--- src/rtl/fifo_flagged.sv ---
`default_nettype none
// ============================================================================
// Module     : fifo_flagged
// Description: Register-file FIFO with occupancy count, almost-full/empty
//              thresholds and sticky overflow/underflow flags. Define
//              FIFO_FWFT_EN for first-word-fall-through reads.
// Revision   : 1.0 - initial release
// ============================================================================
module fifo_flagged #(
    parameter int DATA_WIDTH = 8,
    parameter int ADDR_WIDTH = 4
) (
    input  logic                  clk,
    input  logic                  reset,
    input  logic                  rd,
    input  logic                  wr,
    input  logic [DATA_WIDTH-1:0] wr_data,
    input  logic [ADDR_WIDTH:0]   af_thresh,
    input  logic [ADDR_WIDTH:0]   ae_thresh,
    input  logic                  clr_err,
    output logic [DATA_WIDTH-1:0] rd_data,
    output logic                  full,
    output logic                  empty,
    output logic                  almost_full,
    output logic                  almost_empty,
    output logic [ADDR_WIDTH:0]   count,
    output logic                  overflow,
    output logic                  underflow
);

    localparam int                DEPTH   = 2 ** ADDR_WIDTH;
    localparam logic [ADDR_WIDTH:0] C_DEPTH = (ADDR_WIDTH + 1)'(DEPTH);

    logic [DATA_WIDTH-1:0] mem_q [DEPTH];
    logic [ADDR_WIDTH-1:0] wr_ptr_q, wr_ptr_d;
    logic [ADDR_WIDTH-1:0] rd_ptr_q, rd_ptr_d;
    logic [ADDR_WIDTH:0]   count_q, count_d;
    logic                  overflow_q, overflow_d;
    logic                  underflow_q, underflow_d;
    logic                  rd_acc, wr_acc;

    // Flags depend on the count register only, never on rd/wr.
    assign full         = (count_q == C_DEPTH);
    assign empty        = (count_q == '0);
    assign almost_full  = (count_q >= af_thresh);
    assign almost_empty = (count_q <= ae_thresh);
    assign count        = count_q;
    assign overflow     = overflow_q;
    assign underflow    = underflow_q;

    // A pop frees a slot in the same cycle, so a full FIFO can still take a push.
    assign rd_acc = rd & ~empty;
    assign wr_acc = wr & (~full | rd_acc);

    always_comb begin
        wr_ptr_d    = wr_ptr_q;
        rd_ptr_d    = rd_ptr_q;
        count_d     = count_q;
        overflow_d  = overflow_q;
        underflow_d = underflow_q;

        if (wr_acc) wr_ptr_d = wr_ptr_q + ADDR_WIDTH'(1);
        if (rd_acc) rd_ptr_d = rd_ptr_q + ADDR_WIDTH'(1);

        case ({wr_acc, rd_acc})
            2'b10:   count_d = count_q + (ADDR_WIDTH + 1)'(1);
            2'b01:   count_d = count_q - (ADDR_WIDTH + 1)'(1);
            default: count_d = count_q;
        endcase

        if (wr & ~wr_acc)  overflow_d = 1'b1;
        else if (clr_err)  overflow_d = 1'b0;

        if (rd & ~rd_acc)  underflow_d = 1'b1;
        else if (clr_err)  underflow_d = 1'b0;
    end

    always_ff @(posedge clk) begin
        if (!reset) begin
            wr_ptr_q    <= '0;
            rd_ptr_q    <= '0;
            count_q     <= '0;
            overflow_q  <= 1'b0;
            underflow_q <= 1'b0;
        end else begin
            wr_ptr_q    <= wr_ptr_d;
            rd_ptr_q    <= rd_ptr_d;
            count_q     <= count_d;
            overflow_q  <= overflow_d;
            underflow_q <= underflow_d;
        end
    end

    // Storage is not reset; a write in a reset cycle is discarded.
    always_ff @(posedge clk) begin
        if (reset && wr_acc) begin
            mem_q[wr_ptr_q] <= wr_data;
        end
    end

`ifdef FIFO_FWFT_EN
    assign rd_data = empty ? '0 : mem_q[rd_ptr_q];
`else
    logic [DATA_WIDTH-1:0] rd_data_q;

    always_ff @(posedge clk) begin
        if (!reset) begin
            rd_data_q <= '0;
        end else if (rd_acc) begin
            rd_data_q <= mem_q[rd_ptr_q];
        end
    end

    assign rd_data = rd_data_q;
`endif

endmodule
`default_nettype wire

--- config.mk ---
export PLATFORM = ihp-sg13g2
export DESIGN_NAME = fifo_flagged
export DESIGN_NICKNAME = d
export VERILOG_FILES = /design/src/rtl/fifo_flagged.sv
export SDC_FILE = /design/constraint.sdc
export NUM_CORES = 1
export LEC_CHECK = 0
export ABC_AREA = 1
export BUFFER_PORTS_ARGS = -buffer_cell sg13g2_buf_2
export CAP_MARGIN = 10
export CORE_MARGIN = 20
export CORE_UTILIZATION = 55
export DETAILED_ROUTE_END_ITERATION = 7
export HOLD_SLACK_MARGIN = 0.12
export PLACE_DENSITY = 0.76
export SLEW_MARGIN = 25
export SYNTH_ARGS = -nofsm -noshare
export SYNTH_HDL_FRONTEND = slang
export SYNTH_SLANG_ARGS = --single-unit
--- constraint.sdc ---
create_clock -name clk -period 1.9 [get_ports clk]
set_clock_uncertainty 0.2 [all_clocks]
set_input_delay 0.285 -clock clk [delete_from_list [all_inputs] [get_ports clk]]
set_output_delay 0.285 -clock clk [all_outputs]
set_load 0.005 [all_outputs]
==> impl_metrics.env, run 1 <==
export IMPL_r2r_start="count[0]"
export IMPL_rows=40
export IMPL_status="complete, but fails checks"
export IMPL_drc=0
export IMPL_antenna_found_initial=0
export IMPL_cpPeakStageDelay_ns=0.25
export IMPL_path_buf_inv=2
export IMPL_slowest_stage="dfrbpq_1"
export IMPL_antennaDiodeCount=0
export IMPL_hpwl_um=20100
export IMPL_synthTopCellsByArea="dfrbpq_1, o21ai_1, nand2_1, nand3_1, nand2b_1"
export IMPL_synthCells=815
export IMPL_cp_end_kind="flop"
export IMPL_ir_drop_uv=17700
export IMPL_synth_seq_cells=151
export IMPL_via_per_inst=5.92
export IMPL_path_delay_family="simple AND/OR/NAND/NOR gates"
export IMPL_failed_checks="fanout limit"
export IMPL_grt_pass1_wl_um=50600
export IMPL_areaGrowthSynthToFinish_pct=41.1
export IMPL_port_buffers=41
export IMPL_final_util_pct=79.5
export IMPL_p_per_area_mw_per_mm2=531
export IMPL_syn_cell_area_mm2=0.0131
export IMPL_die_area_mm2=0.0378
export IMPL_period_needed_ns=1.75
export IMPL_worstMarginPinSlew_ns=0.289
export IMPL_r2r_slack_ns=0.15
export IMPL_cp_required_ns=1.94
export IMPL_grt_remaining_overflow=0
export IMPL_drive_gt1_share_pct=10.8
export IMPL_final_period_utilization_pct=92.1
export IMPL_hold_viol=0
export IMPL_clockRootBuffer="buf_8"
export IMPL_endpoint="mem_q[7][1]"
export IMPL_ios=42
export IMPL_grt_pass1_vias=7343
export IMPL_core_mm2=0.0233
export IMPL_fmax_ghz=0.572
export IMPL_dp_slack_ns=0.219
export IMPL_cp_start_kind="flop"
export IMPL_min_path_type="flop to flop"
export IMPL_maxCapViolCount=0
export IMPL_die_x_um=194
export IMPL_yosysTopAreaCellShare_pct=56.4
export IMPL_setup_tns_ns=0
export IMPL_clk_latency_ns=0.37
export IMPL_p_leak_nw=461
export IMPL_worstPathArrival_ns=1.79
export IMPL_setup_viol=0
export IMPL_nNetsFinal=1253
export IMPL_critical_path_max_fanout=6
export IMPL_vias=7325
export IMPL_avgSynthCellArea_um2=16.1
export IMPL_routed_wl_um=32500
export IMPL_cts_buffers=49
export IMPL_path_clk_slew_ns=0.03
export IMPL_critPathMostFrequentCell="nor2_2"
export IMPL_final_common_cell="nand2_1"
export IMPL_final_cell_mix="nand2_1, o21ai_1, dfrbpq_1, tiehi, dlygate4sd3_1"
export IMPL_drt_iter0_drc=471
export IMPL_path_cells="nor2_2 > nand2_2 > inv_2 > nand2_2 > nor2_2 > nor2_2 > nand3_1 > nor2_2 > nand2_2 > buf_1 > nand2_1 > o21ai_1"
export IMPL_path_class="flop to flop"
export IMPL_drv_fanout=1
export IMPL_synth_top_cell_by_area="dfrbpq_1"
export IMPL_synth_warnings=1
export IMPL_cts_buffer_depth=3
export IMPL_detail_route_antenna_nets=0
export IMPL_synth_distinct_cells=26
export IMPL_grt_max_degree=17
export IMPL_rsz0062_at_grt="no"
export IMPL_die_y_um=194
export IMPL_drt_first_pass_iters=5
export IMPL_cts_resized_gates=0
export IMPL_fillers=879
export IMPL_cts_tree="done"
export IMPL_gp_congestion=0.546
export IMPL_ys_seq_area_share_pct=56.4
export IMPL_track_usage_pct=11.5
export IMPL_relSlewSlack_pct=88.5
export IMPL_total_power_mw=9.83
export IMPL_routedWlPerCell_um=26.3
export IMPL_rr_worst_depth=12
export IMPL_setup_slack_ns=0.151
export IMPL_tapCellCount=0
export IMPL_htree_levels=5
export IMPL_cp_startpoint="count[0]"
export IMPL_r2r_end="mem_q[7][1]"
export IMPL_finalMaxSlewViolations=0
export IMPL_cts_sinks=151
export IMPL_cp_depth=12
export IMPL_start_util_pct=56.3
layer usage:
metal	track usage [%]	share of wire, %	routed length, um	vias up
Metal5	0	0.065	21	-
Metal4	0.420	5.7	1850	5
Metal3	17.7	43	13900	302
Metal2	29.3	51	16700	3457
Metal1	-	-	-	3561
cells in the mapped netlist (all sizes together):
cell type  instances
nor2              33
mux2               1
buf               49
nand3             54
a221oi             7
nand2            195
inv               36
a21o               3
dfrbpq           151
and2               4
a21oi             42
nor2b              2
nor3               5
o21ai            165
nand3b             1
xnor2              2
tiehi              1
nand2b            47
a22oi             17
how the worst min path moves through the flow:
| stage | slack, ns | end | startpoint | cells after the start |
|---|---|---|---|---|
| 4_1_cts | 0.12 | mem_q[7][3] | mem_q[7][3] | 2 |
| 6_report | 0.12 | mem_q[1][1] | mem_q[1][1] | 2 |
| 5_1_grt | 0.15 | underflow | underflow | 2 |
| 2_1_floorplan | 0.07 | mem_q[4][5] | mem_q[4][5] | 2 |
| 3_3_place_gp | 0.08 | mem_q[8][7] | mem_q[8][7] | 2 |
| 3_5_place_dp | 0.08 | mem_q[12][1] | mem_q[12][1] | 2 |
metrics by stage:
stage	hold slack (ns)	area (um2)	cells
after floorplan	0.0656	14200	965
after global placement	0.0752	14800	1045
after detailed placement	0.0794	14800	1045
after CTS	0.123	18500	1236
after global routing	0.151	18500	1237
final	0.122	18500	1237
sequential cells by signal, summed over array words and instances (netlist names):
signal and flops:
wr_ptr_q 4, mem_q 128, underflow 1, count 5, rd_data 8, overflow 1, rd_ptr_q 4
layout make-up:
| class | count | area, um2 | area share [%] |
|---|---|---|---|
| inverter | 36 | 198 | 1.07 |
| timing repair buffer | 263 | 3250 | 17.5 |
| clock buffer | 49 | 1500 | 8.12 |
| sequential | 151 | 7400 | 39.9 |
| tie | 151 | 1100 | 5.91 |
| multi-input combinational | 578 | 5040 | 27.2 |
| clock inverter | 9 | 49.0 | 0.264 |
logic make-up after synthesis:
logic type	Yosys count	synth area share, %
muxes	1	0.138
and+or+nand+nor	341	21.2
buffers and inverters	85	5.21
other	1	0.0553
DFF	151	56.4
AOI/OAI and AO/OA	234	16.8
xor gates and xnor gates	2	0.221
tightest hold or removal path, delay by kind of cell (launching register included):
kind / cells / cell delay (ns)
AO/OA/AOI/OAI: 1 / 0.05
flip-flops: 1 / 0.19
AND/OR/NAND/NOR: 1 / 0.05
where the power goes:
| part | total (mW) | internal, mW | switching (mW) |
|---|---|---|---|
| clock | 3.67 | 2.51 | 1.16 |
| combinational | 1.31 | 0.623 | 0.689 |
| sequential | 4.85 | 4.72 | 0.128 |
what timing repair did:
item / CTS / global route
setup buffers: 0 / 1
hold buffers: 133 / 0
setup endpoints to repair: 0 / 1
endpoints found under the hold margin: 134 / 0
(Power assumes the default switching activity.)
==> run 2, diff against run 1 <==
clock period = 2 ns   (was 1.9 ns; I/O delays follow)
==> impl_metrics.env, run 2 (synthesis results as in run 1) <==
export IMPL_status="complete, but fails checks"
export IMPL_failed_checks="fanout limit"
export IMPL_cts_sinks=151
export IMPL_cts_buffers=49
export IMPL_clockRootBuffer="buf_8"
export IMPL_grt_use_metal2_pct=29.3
export IMPL_die_x_um=194
export IMPL_worstPathArrival_ns=1.98
export IMPL_hold_viol=0
export IMPL_path_buf_inv=5
export IMPL_path_cells="dlygate4sd3_1 > buf_2 > buf_1 > nand3b_1 > nor2_2 > nand2_2 > buf_4 > o21ai_1 > dlygate4sd3_1"
export IMPL_grt_remaining_overflow=0
export IMPL_grt_use_metal3_pct=17.3
export IMPL_hpwl_um=20100
export IMPL_final_common_cell="nand2_1"
export IMPL_setup_slack_ns=0.0775
export IMPL_path_delay_family="buffers and inverters"
export IMPL_tapCellCount=0
export IMPL_grt_busiest_layer="Metal2"
export IMPL_track_usage_pct=11.4
export IMPL_maxCapViolCount=0
export IMPL_regMostFlops="mem_q"
export IMPL_antennaDiodeCount=0
export IMPL_p_per_area_mw_per_mm2=505
export IMPL_cts_tree="done"
export IMPL_port_buffers=41
export IMPL_cp_start_kind="input port"
export IMPL_fillers=878
export IMPL_drv_fanout=1
export IMPL_areaGrowthSynthToFinish_pct=40.5
export IMPL_dp_slack_ns=0.315
export IMPL_relSlewSlack_pct=88.7
export IMPL_final_cell_mix="nand2_1, o21ai_1, tiehi"
export IMPL_critPathMostFrequentCell="dlygate4sd3_1"
export IMPL_largest_reg_flops=128
export IMPL_grt_pass1_wl_um=50100
export IMPL_finalMaxSlewViolations=0
export IMPL_cts_buffer_depth=3
export IMPL_drt_iter0_drc=530
export IMPL_p_leak_nw=465
export IMPL_start_util_pct=56.3
export IMPL_path_class="input port to flop"
export IMPL_routedWlPerCell_um=26.3
export IMPL_drt_first_pass_iters=5
export IMPL_die_y_um=194
export IMPL_ir_drop_uv=9070
export IMPL_cp_end_kind="flop"
export IMPL_hold_ws_ns=0.117
export IMPL_slowest_stage="dlygate4sd3_1"
export IMPL_rsz0062_at_grt="no"
export IMPL_routed_wl_um=32500
export IMPL_cp_required_ns=2.05
export IMPL_clk_latency_ns=0.38
export IMPL_htree_levels=5
export IMPL_nNetsFinal=1250
export IMPL_drive_gt1_share_pct=10.1
export IMPL_path_clk_slew_ns=0.02
export IMPL_vias=7337
export IMPL_gr_usage_metal4_pct=0.583
export IMPL_drc=0
export IMPL_core_mm2=0.0233
export IMPL_detail_route_antenna_nets=0
export IMPL_worstMarginPinSlew_ns=0.283
export IMPL_fmax_ghz=0.520
export IMPL_via_per_inst=5.95
export IMPL_grt_pass1_vias=7273
export IMPL_gp_congestion=0.555
export IMPL_die_area_mm2=0.0378
export IMPL_period_needed_ns=1.92
export IMPL_cpPeakStageDelay_ns=0.40
export IMPL_critical_path_max_fanout=8
export IMPL_setup_viol=0
export IMPL_rows=40
export IMPL_min_path_type="flop to flop"
export IMPL_ios=42
export IMPL_final_period_utilization_pct=96.1
export IMPL_antenna_found_initial=0
export IMPL_setup_tns_ns=0
export IMPL_grt_max_degree=17
==> run 2: worst register-to-register path, stage delays in order (launching register included) <==
cell,delay [ns]
dfrbpq_1,0.22
nor2_2,0.06
nand2_2,0.03
inv_2,0.03
nand2_2,0.04
nor2_2,0.04
nor2_2,0.08
nand3b_1,0.15
nor2_2,0.16
nand2_2,0.09
buf_4,0.11
o21ai_1,0.12
dlygate4sd3_1,0.40
==> run 2: repair_timing <==
item | in CTS | in global routing
hold buffers | 130 | 0
setup buffers | 0 | 5
resized for setup | 0 | 5
endpoints found under the hold margin | 134 | 0
setup endpoints to repair | 0 | 1
==> run 2: report_power, final <==
part           switching (mW)  internal, mW  total (mW)
clock                    1.09          2.38        3.48
combinational           0.661         0.577        1.24
sequential              0.112          4.49        4.60
==> run 2: routing by layer <==
| metal | vias to the layer above | wire (um) |
|---|---|---|
| Metal1 | 3552 | - |
| Metal3 | 385 | 13600 |
| Metal5 | - | 33 |
| Metal2 | 3394 | 16200 |
| Metal4 | 6 | 2610 |
==> run 2: stage by stage <==
step	instances	utilization [%]	power [mW]	area (um2)
floorplan	965	-	5.21	14200
global placement	1041	63.2	5.53	14700
detailed placement	1041	63.2	5.55	14700
CTS	1229	78.9	9.23	18400
global route	1234	79.2	9.63	18400
finish	1234	79.2	9.31	18400
==> run 2: final cells by class <==
class                   count  area (um2)  area share [%]
inverters                  36         198            1.07
tie cells                 151        1100            5.94
flip-flops and latches    151        7400            40.1
clock inverters             9        49.0           0.266
repair buffers            260        3150            17.1
clock buffers              49        1500            8.16
multi-input cells         578        5040            27.3
==> run 2: final timing paths <==
| kind | startpoint | end | slack [ns] | cells after the start |
|---|---|---|---|---|
| max | reset | mem_q[14][0] | 0.08 | 9 |
| min | mem_q[14][6] | mem_q[14][6] | 0.12 | 2 |
| max reg2reg | count[1] | mem_q[14][0] | 0.15 | 12 |
| min reg2reg | mem_q[14][6] | mem_q[14][6] | 0.12 | 2 |
==> run 3, diff against run 2 <==
PLACE_DENSITY = unset   (was 0.76)
PLACE_DENSITY_LB_ADDON = 0.12   (was unset)
RECOVER_POWER = 25   (was unset)
==> impl_metrics.env, run 3 (synthesis results as in run 1) <==
export IMPL_status="complete, but fails checks"
export IMPL_failed_checks="fanout limit"
export IMPL_period_needed_ns=1.89
export IMPL_cp_required_ns=2.05
export IMPL_cts_buffer_depth=3
export IMPL_path_buf_inv=3
export IMPL_detail_route_antenna_nets=0
export IMPL_cpPeakStageDelay_ns=0.39
export IMPL_slowest_stage="dlygate4sd3_1"
export IMPL_drt_first_pass_iters=5
export IMPL_rr_worst_depth=13
export IMPL_via_per_inst=5.65
export IMPL_path_clk_slew_ns=0.03
export IMPL_metal3_length_um=13700
export IMPL_r2r_end="mem_q[10][1]"
export IMPL_wl_metal2_um=15400
export IMPL_tapCellCount=0
export IMPL_hold_viol=0
export IMPL_ir_drop_uv=7150
export IMPL_port_buffers=41
export IMPL_drt_iter0_drc=403
export IMPL_hold_depth=2
export IMPL_cts_tree="done"
export IMPL_ios=42
export IMPL_rows=40
export IMPL_grt_max_degree=17
export IMPL_antennaDiodeCount=0
export IMPL_start_util_pct=56.3
export IMPL_path_cells="nor2_2 > nand2_2 > inv_2 > nand2_2 > nor2_2 > nor2_2 > nand3b_1 > nor2_2 > nand2_2 > buf_2 > nand2_1 > o21ai_1 > dlygate4sd3_1"
export IMPL_path_delay_family="simple AND/OR/NAND/NOR gates"
export IMPL_htree_levels=5
export IMPL_vias=7032
export IMPL_core_mm2=0.0233
export IMPL_setup_viol=0
export IMPL_cp_end_kind="flop"
export IMPL_largest_reg_flops=128
export IMPL_min_from="mem_q[9][7]"
export IMPL_clk_latency_ns=0.37
export IMPL_critical_path_max_fanout=8
export IMPL_die_x_um=194
export IMPL_routedWlPerCell_um=24.6
export IMPL_die_y_um=194
export IMPL_antenna_found_initial=0
export IMPL_hpwl_um=19700
export IMPL_worstMarginPinSlew_ns=0.310
export IMPL_final_period_utilization_pct=94.7
export IMPL_gp_congestion=0.544
export IMPL_grt_remaining_overflow=0
export IMPL_clockRootBuffer="buf_8"
export IMPL_routed_wl_um=30600
export IMPL_hold_ws_ns=0.118
export IMPL_r2r_slack_ns=0.11
export IMPL_cp_start_kind="flop"
export IMPL_final_cell_mix="nand2_1, o21ai_1, dfrbpq_1, tiehi, dlygate4sd3_1"
export IMPL_min_to="mem_q[9][7]"
export IMPL_drv_fanout=1
export IMPL_layout_cells_non_filler=1244
export IMPL_finalMaxSlewViolations=0
export IMPL_fillers=923
export IMPL_track_usage_pct=10.8
export IMPL_fmax_ghz=0.528
export IMPL_grt_pass1_wl_um=47700
export IMPL_setup_tns_ns=0
export IMPL_die_area_mm2=0.0378
export IMPL_maxCapViolCount=0
export IMPL_r2r_start="count[2]"
export IMPL_drc=0
export IMPL_path_class="flop to flop"
export IMPL_worstPathArrival_ns=1.95
export IMPL_nNetsFinal=1260
export IMPL_p_leak_nw=451
export IMPL_critPathMostFrequentCell="nor2_2"
export IMPL_areaGrowthSynthToFinish_pct=41.4
export IMPL_final_common_cell="nand2_1"
export IMPL_regMostFlops="mem_q"
export IMPL_drive_gt1_share_pct=8.52
export IMPL_grt_pass1_vias=7202
export IMPL_final_util_pct=79.7
export IMPL_relSlewSlack_pct=87.6
export IMPL_min_path_type="flop to flop"
export IMPL_placedCellCount=1044
export IMPL_cts_sinks=151
export IMPL_cts_buffers=49
export IMPL_p_per_area_mw_per_mm2=500
export IMPL_route_metal4_wl_um=1480
run 3: worst reg2reg max path, stage delays in order, from the launching register on:
cell	delay, ns
dfrbpq_1	0.24
nor2_2	0.07
nand2_2	0.04
inv_2	0.03
nand2_2	0.04
nor2_2	0.05
nor2_2	0.10
nand3b_1	0.15
nor2_2	0.15
nand2_2	0.08
buf_2	0.14
nand2_1	0.06
o21ai_1	0.04
dlygate4sd3_1	0.39
run 3: area by class of cell:
type                            instances  area (um2)  share of cell area, %
Timing Repair Buffer                  270        3280                   17.7
Multi-Input combinational cell        578        5030                   27.1
Clock buffer                           49        1500                   8.11
Clock inverter                          9        49.0                  0.264
Sequential cell                       151        7400                   39.9
Inverter                               36         198                   1.07
Tie cell                              151        1100                   5.91
run 3: through the flow:
step                total power [mW]  setup WS, ns  instance area, um2
floorplan                       5.21         0.588               14200
global route                    9.58       -0.0158               18600
CTS                             9.25       0.00744               18600
global placement                5.53         0.282               14700
detailed placement              5.54         0.236               14700
finish                          9.29         0.105               18600
run 3: per-layer routing:
metal / GRT usage [%] / part of all wire (%)
Metal2: 26.1 / 50
Metal3: 17.5 / 45
Metal4: 0.735 / 4.8
Metal5: 0 / 0.033
run 3: what timing repair did:
item / in CTS / in global routing
hold endpoints to repair: 142 / 0
setup buffers: 0 / 3
hold buffers: 139 / 0
endpoints found under the setup margin: 0 / 1
gates resized for setup: 0 / 1
run 3: report_power, final:
group	internal (mW)	switching (mW)	total, mW
Sequential	4.49	0.114	4.60
Clock	2.38	1.09	3.48
Combinational	0.577	0.634	1.21
Total	7.45	1.84	9.29
run 3: worst max path at each step:
stage	to	cells after the start	slack [ns]	from
final	mem_q[10][1]	13	0.11	count[2]
after global routing	mem_q[10][1]	13	-0.02	count[2]
after CTS	mem_q[10][1]	13	0.007	count[2]
after detailed placement	mem_q[7][6]	11	0.24	count[2]
after global placement	mem_q[7][6]	12	0.28	count[2]
after floorplan	mem_q[7][7]	12	0.59	count[2]
